--- config.mk ---
export PLATFORM = ihp-sg13g2
export DESIGN_NAME = pipe_stage_regs
export DESIGN_NICKNAME = d
export VERILOG_FILES = /design/src/rtl/pipe_stage_regs_pkg.sv /design/src/rtl/pipe_reg_ctl.sv /design/src/rtl/pipe_stage_regs.sv
export SDC_FILE = /design/constraint.sdc
export NUM_CORES = 1
export LEC_CHECK = 0
export ABC_AREA = 1
export BUFFER_PORTS_ARGS = -buffer_cell sg13g2_buf_2
export CORE_MARGIN = 18
export CORE_UTILIZATION = 56
export CTS_CLUSTER_DIAMETER = 150
export DETAILED_ROUTE_END_ITERATION = 8
export PLACE_DENSITY = 0.88
export REMOVE_ABC_BUFFERS = 1
export SETUP_SLACK_MARGIN = 0.15
export SLEW_MARGIN = 20
export SYNTH_ARGS = -nofsm -noshare
export SYNTH_HDL_FRONTEND = slang
export SYNTH_HIERARCHICAL = 1
export SYNTH_SLANG_ARGS = --single-unit
--- constraint.sdc ---
create_clock -name clk -period 1.8 [get_ports clk]
set_input_delay 0.36 -clock clk [delete_from_list [all_inputs] [get_ports clk]]
set_output_delay 0.36 -clock clk [all_outputs]
set_load 0.02 [all_outputs]
--- src/rtl/pipe_stage_regs_pkg.sv ---
// Shared constants for the MINI-RISC FD/DE/EW pipeline register bank:
// opcode encodings, forward-select codes and the saturating-counter helper
// used by the optional performance counters (PIPE_PERF_EN).
package pipe_stage_regs_pkg;

    // Opcode encodings carried in the upper five bits of the instruction word.
    typedef enum logic [4:0] {
        OP_NOP  = 5'd0,
        OP_LBH  = 5'd1,
        OP_LBL  = 5'd2,
        OP_SETF = 5'd3,
        OP_CPLF = 5'd4
    } opcode_e;

    // Forward-select codes; every other code falls back to the register-file value.
    localparam logic [1:0] FWD_RF = 2'b00;
    localparam logic [1:0] FWD_WB = 2'b10;

    // Width of each performance counter.
    localparam int PERF_W = 16;

    // True when the select asks for the writeback result.
    function automatic logic fwd_is_wb(input logic [1:0] sel);
        return (sel == FWD_WB);
    endfunction

    // Increment that sticks at all-ones instead of wrapping.
    function automatic logic [PERF_W-1:0] sat_inc(input logic [PERF_W-1:0] val);
        if (val == {PERF_W{1'b1}}) begin
            return val;
        end else begin
            return val + {{(PERF_W-1){1'b0}}, 1'b1};
        end
    endfunction

endpackage

--- src/rtl/pipe_reg_ctl.sv ---
// Generic valid + payload pipeline register. On each rising edge the
// priority is flush > stall > advance; a flush clears both valid and payload.
module pipe_reg_ctl #(
    parameter int W = 8
) (
    input  logic         clk,
    input  logic         rst_n,
    input  logic         stall,
    input  logic         flush,
    input  logic         valid_in,
    input  logic [W-1:0] data_in,
    output logic         valid_q,
    output logic [W-1:0] data_q
);

    logic         valid_d;
    logic [W-1:0] data_d;

    // Next-state selection: bubble on flush, hold on stall, otherwise load upstream.
    always_comb begin
        valid_d = valid_q;
        data_d  = data_q;
        if (flush) begin
            valid_d = 1'b0;
            data_d  = {W{1'b0}};
        end else if (stall) begin
            valid_d = valid_q;
            data_d  = data_q;
        end else begin
            valid_d = valid_in;
            data_d  = data_in;
        end
    end

    // State register; asynchronous reset clears valid and payload immediately.
    always_ff @(posedge clk or negedge rst_n) begin
        if (!rst_n) begin
            valid_q <= 1'b0;
            data_q  <= {W{1'b0}};
        end else begin
            valid_q <= valid_d;
            data_q  <= data_d;
        end
    end

endmodule

--- src/rtl/pipe_stage_regs.sv ---
// FD, DE and EW pipeline registers for the MINI-RISC core, with the Execute
// operand-forwarding mux and the stall-time operand capture.
// Optional feature: define PIPE_PERF_EN to add stall/bubble/retired counters.
module pipe_stage_regs
    import pipe_stage_regs_pkg::*;
#(
    parameter int INSTR_W = 16,
    parameter int DATA_W  = 16,
    parameter int PC_W    = 8
) (
    input  logic               clk,
    input  logic               rst_n,
    input  logic [INSTR_W-1:0] instr_F,
    input  logic [PC_W-1:0]    pc_F,
    input  logic               stall_F,
    input  logic               flush_F,
    input  logic               stall_D,
    input  logic               flush_D,
    input  logic               stall_E,
    input  logic               flush_E,
    input  logic [1:0]         forward_A,
    input  logic [1:0]         forward_B,
    input  logic [4:0]         opcode_D,
    input  logic [2:0]         rd_D,
    input  logic [2:0]         rs1_D,
    input  logic [2:0]         rs2_D,
    input  logic               reg_write_D,
    input  logic [DATA_W-1:0]  rf_a_D,
    input  logic [DATA_W-1:0]  rf_b_D,
    input  logic [DATA_W-1:0]  alu_res_E,
    output logic [INSTR_W-1:0] instr_D,
    output logic [PC_W-1:0]    pc_D,
    output logic               valid_D,
    output logic [4:0]         opcode_E,
    output logic [2:0]         rd_E,
    output logic [2:0]         rs1_E,
    output logic [2:0]         rs2_E,
    output logic               reg_write_E,
    output logic               valid_E,
    output logic [DATA_W-1:0]  op_a_E,
    output logic [DATA_W-1:0]  op_b_E,
`ifdef PIPE_PERF_EN
    output logic [PERF_W-1:0]  stall_cycles,
    output logic [PERF_W-1:0]  bubble_count,
    output logic [PERF_W-1:0]  retired,
`endif
    output logic [4:0]         opcode_W,
    output logic [2:0]         rd_W,
    output logic               reg_write_W,
    output logic [DATA_W-1:0]  result_W,
    output logic               valid_W
);

    localparam int FD_W = INSTR_W + PC_W;
    localparam int DE_W = 5 + 3 + 3 + 3 + 1;
    localparam int EW_W = 5 + 3 + 1 + DATA_W;

    logic [FD_W-1:0]   fd_data_q;
    logic [DE_W-1:0]   de_data_in_s;
    logic [DE_W-1:0]   de_data_q;
    logic [EW_W-1:0]   ew_data_in_s;
    logic [EW_W-1:0]   ew_data_q;
    logic [DATA_W-1:0] op_a_d;
    logic [DATA_W-1:0] op_a_q;
    logic [DATA_W-1:0] op_b_d;
    logic [DATA_W-1:0] op_b_q;

    // FD: every fetched word enters as valid; flush_F turns it into a bubble.
    pipe_reg_ctl #(.W(FD_W)) u_fd (
        .clk      (clk),
        .rst_n    (rst_n),
        .stall    (stall_F),
        .flush    (flush_F),
        .valid_in (1'b1),
        .data_in  ({instr_F, pc_F}),
        .valid_q  (valid_D),
        .data_q   (fd_data_q)
    );

    assign instr_D = fd_data_q[FD_W-1:PC_W];
    assign pc_D    = fd_data_q[PC_W-1:0];

    // The write enable is stored pre-gated so reg_write_E can never be set on a bubble.
    assign de_data_in_s = {opcode_D, rd_D, rs1_D, rs2_D, reg_write_D & valid_D};

    pipe_reg_ctl #(.W(DE_W)) u_de (
        .clk      (clk),
        .rst_n    (rst_n),
        .stall    (stall_D),
        .flush    (flush_D),
        .valid_in (valid_D),
        .data_in  (de_data_in_s),
        .valid_q  (valid_E),
        .data_q   (de_data_q)
    );

    assign opcode_E    = de_data_q[14:10];
    assign rd_E        = de_data_q[9:7];
    assign rs1_E       = de_data_q[6:4];
    assign rs2_E       = de_data_q[3:1];
    assign reg_write_E = de_data_q[0];

    assign ew_data_in_s = {opcode_E, rd_E, reg_write_E & valid_E, alu_res_E};

    pipe_reg_ctl #(.W(EW_W)) u_ew (
        .clk      (clk),
        .rst_n    (rst_n),
        .stall    (stall_E),
        .flush    (flush_E),
        .valid_in (valid_E),
        .data_in  (ew_data_in_s),
        .valid_q  (valid_W),
        .data_q   (ew_data_q)
    );

    assign opcode_W    = ew_data_q[EW_W-1:EW_W-5];
    assign rd_W        = ew_data_q[EW_W-6:EW_W-8];
    assign reg_write_W = ew_data_q[DATA_W];
    assign result_W    = ew_data_q[DATA_W-1:0];

    // DE operand latches: load RF data on advance; while stalled, grab result_W when
    // it is being forwarded so the value survives EW advancing or bubbling.
    always_comb begin
        op_a_d = op_a_q;
        op_b_d = op_b_q;
        if (flush_D) begin
            op_a_d = {DATA_W{1'b0}};
            op_b_d = {DATA_W{1'b0}};
        end else if (stall_D) begin
            if (fwd_is_wb(forward_A)) begin
                op_a_d = result_W;
            end else begin
                op_a_d = op_a_q;
            end
            if (fwd_is_wb(forward_B)) begin
                op_b_d = result_W;
            end else begin
                op_b_d = op_b_q;
            end
        end else begin
            op_a_d = rf_a_D;
            op_b_d = rf_b_D;
        end
    end

    // Operand latch registers.
    always_ff @(posedge clk or negedge rst_n) begin
        if (!rst_n) begin
            op_a_q <= {DATA_W{1'b0}};
            op_b_q <= {DATA_W{1'b0}};
        end else begin
            op_a_q <= op_a_d;
            op_b_q <= op_b_d;
        end
    end

    // Execute-stage forwarding mux; reserved and unused codes select the latched value.
    assign op_a_E = fwd_is_wb(forward_A) ? result_W : op_a_q;
    assign op_b_E = fwd_is_wb(forward_B) ? result_W : op_b_q;

`ifdef PIPE_PERF_EN
    logic              any_stall_s;
    logic              any_flush_s;
    logic [PERF_W-1:0] stall_cycles_d;
    logic [PERF_W-1:0] stall_cycles_q;
    logic [PERF_W-1:0] bubble_count_d;
    logic [PERF_W-1:0] bubble_count_q;
    logic [PERF_W-1:0] retired_d;
    logic [PERF_W-1:0] retired_q;

    assign any_stall_s = stall_F | stall_D | stall_E;
    assign any_flush_s = flush_F | flush_D | flush_E;

    // Counter next-state: a cycle with any flush is a bubble, not a stall.
    always_comb begin
        stall_cycles_d = stall_cycles_q;
        bubble_count_d = bubble_count_q;
        retired_d      = retired_q;
        if (any_flush_s) begin
            bubble_count_d = sat_inc(bubble_count_q);
        end else if (any_stall_s) begin
            stall_cycles_d = sat_inc(stall_cycles_q);
        end else begin
            bubble_count_d = bubble_count_q;
        end
        if (valid_W) begin
            retired_d = sat_inc(retired_q);
        end else begin
            retired_d = retired_q;
        end
    end

    // Counter registers.
    always_ff @(posedge clk or negedge rst_n) begin
        if (!rst_n) begin
            stall_cycles_q <= {PERF_W{1'b0}};
            bubble_count_q <= {PERF_W{1'b0}};
            retired_q      <= {PERF_W{1'b0}};
        end else begin
            stall_cycles_q <= stall_cycles_d;
            bubble_count_q <= bubble_count_d;
            retired_q      <= retired_d;
        end
    end

    assign stall_cycles = stall_cycles_q;
    assign bubble_count = bubble_count_q;
    assign retired      = retired_q;
`endif

endmodule

# Word-level counts from Yosys, hierarchy flattened
# Index checks and enable logic that the tools add are counted.
# word_totals
regBits	99
input_bits	99
out_inout_bits	99
# classes
n_eq_ne	5
mux	18
n_bitwise	2
# op_table
operator	n
$mux W16	6
$mux W25	2
$mux W24	2
$mux W15	2
$mux W1	6
$ne A2 B1 Y1 const B	3
$eq A2 B2 Y1 const B	2
$and A1 B1 Y1	2

# Depth between registers and ports, before layout
# Gate-level depths: netlist (run 1).
# logic_depth
ltp_word	4
ltp_mapped	7
depth_no_buf	6

# By module
# The synthesis (run 1) kept the hierarchy.
# by_module_without_submodules
module	n_inst	cells_each	area_per_inst_um2
pipe_stage_regs	1	284	4038.9
pipe_reg_ctl (u_ew)	1	113	2150.1
pipe_reg_ctl (u_fd)	1	109	2077.5
pipe_reg_ctl (u_de)	1	70	1315.4

# Worst setup path before layout (run 1)
# OpenSTA, ideal clock, no wires.
# synth_timing
path_kind	in2out
startpoint	input forward_A[1]
endpoint	output op_a_E[10]
arrival_ns	0.742
t_required_ns	1.440
path_slack_ns	0.698
cell_stages	5
n_path_buf	2
path_cell_list	buf_8 > nand2_2 > buf_8 > nand2_2 > nand2_2
# synth_between
elab_chain_len	2
# synth_lines
element	line_no	rtl
start, declared	pipe_stage_regs.sv:21	input logic [1:0] forward_A,
$eq A2 B2 Y1	pipe_stage_regs_pkg.sv:24	return (sel == FWD_WB);
$mux W16	--	
end, declared	pipe_stage_regs.sv:40	output logic [DATA_W-1:0] op_a_E,
# Every way passes these cells.

# Worst setup path in the final report (run 1)
# layout_timing
startpoint	input forward_A[0]
endpoint	output op_a_E[4]
# The elaborated chain is that of the path after synthesis.

==> results of run 1 <==
[final timing paths]
path                                 start              end  cells after the start
max in group asynchronous            rst_n        op_a_q[1]                      3
setup / recovery              forward_A[0]        op_a_E[4]                      7
hold reg to reg            u_ew/data_q[19]  u_ew/data_q[19]                      2
setup reg to reg            u_ew/data_q[1]        op_a_q[1]                      4
hold / removal                alu_res_E[7]   u_ew/data_q[7]                      3
min in group asynchronous            rst_n  u_fd/data_q[12]                      1
[through the flow]
step                hold WS, ps  utilization (%)
floorplan                   338                -
global placement            291             67.6
CTS                         168             70.3
finish                      185             70.3
global route                150             70.3
detailed placement          298             67.6
[critical path: cells and delay by family]
family / cells / cell delay [ps]
buf+inv: 4 / 450
simple gates: 3 / 250
[metal layers]
| metal | vias up | part of all wire (%) | GRT usage (%) |
|---|---|---|---|
| Metal5 | - | 0.045 | 0 |
| Metal4 | 4 | 1.3 | 0 |
| Metal3 | 70 | 48 | 18.2 |
| Metal2 | 2060 | 50 | 24.9 |
| Metal1 | 2425 | - | - |
[power groups by stage]
stage / clock network [uW] / logic [uW] / registers [uW]
global placement: 0 / 587 / 3190
global route: 1330 / 655 / 3170
finish: 1230 / 607 / 3160
floorplan: 0 / 238 / 3220
CTS: 1250 / 606 / 3160
detailed placement: 0 / 605 / 3190
[layout make-up]
type / count / share of cell area (%)
Clock buffer: 17 / 3.32
Clock inverter: 13 / 0.600
Inverter: 40 / 2.40
Multi-Input combinational cell: 400 / 32.7
Sequential cell: 99 / 41.1
Tie cell: 1 / 0.0615
Timing Repair Buffer: 271 / 19.8
[layout by cell type (no fill, tap or decap), drive strengths merged]
cell type,instances
tiehi,1
dfrbpq,99
nand3,99
buf,288
inv,53
a21oi,32
nor2b,64
nand2,202
nor2,3
[synthesized netlist by cell type (all sizes together)]
| cell type | instances |
|---|---|
| a21oi | 32 |
| buf | 36 |
| dfrbpq | 99 |
| inv | 40 |
| nand2 | 202 |
| nand3 | 99 |
| nor2 | 3 |
| nor2b | 64 |
| tiehi | 1 |
[state kept, by name (all words and copies together), names as in the netlist]
name,count
op_a_q,16
op_b_q,16
u_de/data_q,15
u_de/valid_q,1
u_ew/data_q,25
u_ew/valid_q,1
u_fd/data_q,24
u_fd/valid_q,1
[kinds of logic (layout without fill, tap and decap cells)]
logic type      after synthesis  count (layout)  share of synthesized area [%]
simple gates                368             368                           37.2
flops                        99              99                           50.6
buf+inv                      76             341                           9.07
compound gates               32              32                           3.03
other cells                   1               1                         0.0757
==> metrics.txt, run 1 <==
worst slew pin tran 261 ps; Worst-Skew Late Latency 330 ps; Min-Delay Path Class in -> reg; wire per inst 26.4 microns; final hold violation count 0; antenna-violating nets left 0; CTS Root Cell buf_4; Synth top area share 50.6%; Avg Vias per Cell 5.42; sequential-to-total area share from yosys stat 50.6%; GP Congestion 0.586; switching part of the total 19.0%; Area growth syn-to-layout 23.1%; Clock Pin Slew Worst Setup and Hold Paths 40 ps; Clk pwr share 24.6%; H-tree levels 4; crit-path cells buf_2 > inv_16 > nand2_2 > buf_1 > nand2_1 > nand2_1 > buf_2; initial DRC count 197; CTS Hold Buffers Added 0; power share of the sequential group 63.2%; YS warnings 6; fmax 700 MHz; Post-CTS Resized 0; placed cells 811; First-pass DRT Iterations 4; Finish-stage setup viols 0; critical path's largest stage delay 190 ps; final wirelength 22.2 mm; CORE AREA 16,800 sq um; final std cells w/o fill 841; # fillers 781; Metal3 routed WL 10.7 mm; Switch Pwr 949 uW; Reg area 4850 sq um; # Post-CTS Setup Buffers 0; Buffers on Ports 197; setup_tns 0 ps; Worst EP required 1440 ps; CP max-delay cell buf_1; Worst Setup End Kind output pin; vias in the first global route 4,847; final instance area 11,800 sq um; n_taps 0; Max VDD drop 24.0 mV; Startpoint Class input port; DRC 0; worst slack at placement 361 ps; Fin Clk Skew 3.37 ps; failing checks fanout limit; Design Power 5000 uW; DP HPWL 18.7 mm; # nets final 929; Pleak 0.404 uW; Multi-input gate area 3860 sq um; CTS tree done; # rows 34; RSZ-0062 raised after global routing no; final setup margin 371 ps; Slew Limit Fails 0; first-pass GRT wire length 33.4 mm; Die Wd 167 microns; GRT overflow 0; Mapped Area 9580 sq um; outcome complete, but fails checks; Placed Area 11,300 sq um; CTS Buf Count 17; Worst Path Arrival 1070 ps; Sink Count 99; Synth cell types 16; max_cap viols 0; ratio of final minimum period to clock period 79.4%; internal power 4050 uW; Initial Util 57.1%; initial antenna violation count 0; full die area 27,800 sq um; Ports 198; Min Clock Period, post-route 1430 ps; Slew headroom 89.6%; flops & latches, synth 99; clock buffer depth 2; cell area power density 424 nW/um^2; Max Fanout on Critical Path 7; diode count 0; wire length on Metal2 11.2 mm; Die Y 167 microns; Mapped Avg Cell Area 16.6 sq um; gr usage total 10.6%; share of layout cells above drive strength 1 46.1%; Setup Crit Path Kind in -> out; DR WL Metal4 279 microns; R2R Setup Slk 1110 ps; Gate power share 12.1%; largest net degree at the start of global routing 17; top cells by area, synth dfrbpq_1, nand2_2, nand3_1; post-synthesis cell count 576; vias 4,559; largest area contributor in the netlist dfrbpq_1; max-fanout violation count 1
Power figures use the tool's default switching activity.
==> inputs of run 2 (changes only) <==
CORE_UTILIZATION = 47   (was 56)
PLACE_DENSITY = 0.79   (was 0.88)
clock period = 1.2 ns   (was 1.8 ns; I/O delays follow)
==> metrics.txt, run 2 (synthesis gave the netlist of run 1 again) <==
full die area 32,000 sq um (was 27,800 sq um); max-fanout violation count 1 (unchanged); Slew headroom 91.2% (was 89.6%); max_cap viols 0 (unchanged); clock buffer depth 2 (unchanged); DP HPWL 18.6 mm (was 18.7 mm); CTS Buf Count 17 (unchanged); Avg Vias per Cell 5.38 (was 5.42); Finish-stage setup viols 0 (unchanged); Gate power share 12.4% (was 12.1%); fmax 952 MHz; H-tree levels 4 (unchanged); First-pass DRT Iterations 4 (unchanged); Buffers on Ports 197 (unchanged); switching part of the total 18.5% (was 19.0%); CTS tree done (unchanged); Switch Pwr 1640 uW (was 949 uW); Design Power 8880 uW (was 5000 uW); DR WL Metal4 498 microns (was 279 microns); Worst-Skew Late Latency 300 ps (was 330 ps); gr usage total 9.55% (was 10.6%); Max Fanout on Critical Path 8 (was 7); CTS Hold Buffers Added 0 (unchanged); Die Wd 179 microns (was 167 microns); Placed Area 11,500 sq um (was 11,300 sq um); Initial Util 48.2% (was 57.1%); share of layout cells above drive strength 1 48.8% (was 46.1%); Sink Count 99 (unchanged); commonest non-fill, non-tap cell in the layout buf_2 (unchanged); WHS Path Cells 3 (unchanged); max FFs per register 25 (unchanged); Worst Setup End Kind output pin (unchanged); Min Clock Period, post-route 1050 ps; GP Congestion 0.575 (was 0.586); ratio of final minimum period to clock period 87.5%; RSZ-0062 raised after global routing yes (was no); n_taps 0 (unchanged); placed cells 816 (was 811); outcome complete, but fails checks (unchanged); Fin Clk Skew 13.2 ps (was 3.37 ps); final instance area 13,100 sq um (was 11,800 sq um); GRT overflow 0 (unchanged); Startpoint Class input port (unchanged); internal power 7240 uW (was 4050 uW); largest net degree at the start of global routing 17 (unchanged); diode count 0 (unchanged); Worst EP required 960 ps (was 1440 ps); Pleak 0.538 uW (was 0.404 uW); vias 4,801 (was 4,559); final wirelength 23.6 mm (was 22.2 mm); failing checks fanout limit (unchanged); DRC 0 (unchanged); most frequent cells in the layout buf_2, nand2_2, nand3_1, buf_1, dfrbpq_1 (was buf_2, nand2_2, nand3_1, dfrbpq_1, buf_1); vias in the first global route 4,829 (was 4,847); Metal3 routed WL 11.2 mm (was 10.7 mm); # rows 37 (was 34); Worst Path Arrival 810 ps (was 1070 ps); final std cells w/o fill 892 (was 841); Clk pwr share 34.0% (was 24.6%); setup_tns 0 ps (unchanged); first-pass GRT wire length 34.2 mm (was 33.4 mm); Max Used Layer Metal5 (unchanged); Min-Delay Path Class in -> reg (unchanged); Ports 198 (unchanged); Register-to-Register Path Depth 9 (was 4); # nets final 980 (was 929); initial antenna violation count 0 (unchanged); largest registers u_ew/data_q: 25 flops, u_fd/data_q: 24 flops (unchanged); power share of the sequential group 53.6% (was 63.2%); Setup Crit Path Kind in -> out (unchanged); wire per inst 26.5 microns (was 26.4 microns); Area growth syn-to-layout 36.9% (was 23.1%); Max VDD drop 8.99 mV (was 24.0 mV); CORE AREA 19,900 sq um (was 16,800 sq um); initial DRC count 254 (was 197); final hold violation count 0 (unchanged); cell area power density 677 nW/um^2 (was 424 nW/um^2); largest reg by FF count u_ew/data_q (unchanged); Slew Limit Fails 0 (unchanged); worst slew pin tran 222 ps (was 261 ps); Die Y 179 microns (was 167 microns); CTS Root Cell buf_8 (was buf_4); Clock Pin Slew Worst Setup and Hold Paths 30 ps (was 40 ps); antenna-violating nets left 0 (unchanged); wire length on Metal2 11.9 mm (was 11.2 mm)
==> run 2: cell count changes in the layout (fill, tap and decap cells not counted), sizes merged <==
cell,change
buf,+51
==> run 2: repair_timing <==
| item | 4_1_cts | 5_1_grt |
|---|---|---|
| setup endpoints to repair | 32 | 33 |
| pin swaps | 8 | 34 |
| setup buffers | 6 | 40 |
| gates resized for setup | 33 | 30 |
==> run 2: layer usage <==
layer | GRT usage, % | vias to the layer above
Metal1 | - | 2523
Metal4 | 0.0426 | 2
Metal3 | 16.3 | 115
Metal2 | 22.5 | 2161
Metal5 | 0 | -
==> run 2: layout make-up <==
class | count | area (sq um)
clock inverters | 13 | 70.8
fillers | 984 | 6750
clock buffers | 17 | 749
flip-flops and latches | 99 | 4880
inverters | 40 | 283
tie cells | 1 | 7.26
multi-input cells | 400 | 3880
repair buffers | 322 | 3250
==> run 2: final timing paths <==
path	from	to	slack, ps
min in group asynchronous	rst_n	u_fd/data_q[8]	220
max in group asynchronous	rst_n	op_a_q[11]	630
worst max-delay path	forward_B[0]	op_b_E[1]	150
worst min register to register	u_de/data_q[14]	u_ew/data_q[24]	300
worst max register to register	u_ew/data_q[6]	op_a_q[6]	250
worst min-delay path	alu_res_E[2]	u_ew/data_q[2]	100
==> run 2: worst max-delay path: stages <==
cell	delay [ps]
buf_2	120
inv_16	40
nand2_2	40
buf_4	120
nand2_1	70
nand2_1	70
buf_2	110
==> run 2: power groups by stage <==
stage	clock network (uW)	registers, uW	logic (uW)
after detailed placement	0	4800	928
after global routing	3210	4780	1180
after floorplan	0	4830	357
final	3020	4770	1100
after global placement	0	4790	904
after CTS	3070	4770	974
==> run 2: per-stage QoR <==
stage | hold slack, ps | util [%] | worst slack [ps]
2_1_floorplan | 332 | - | 265
3_3_place_gp | 292 | 57.8 | 117
3_5_place_dp | 295 | 57.8 | 80.8
4_1_cts | 90.1 | 63.0 | 151
5_1_grt | 63.8 | 66.0 | 51.4
6_report | 98.6 | 66.0 | 150
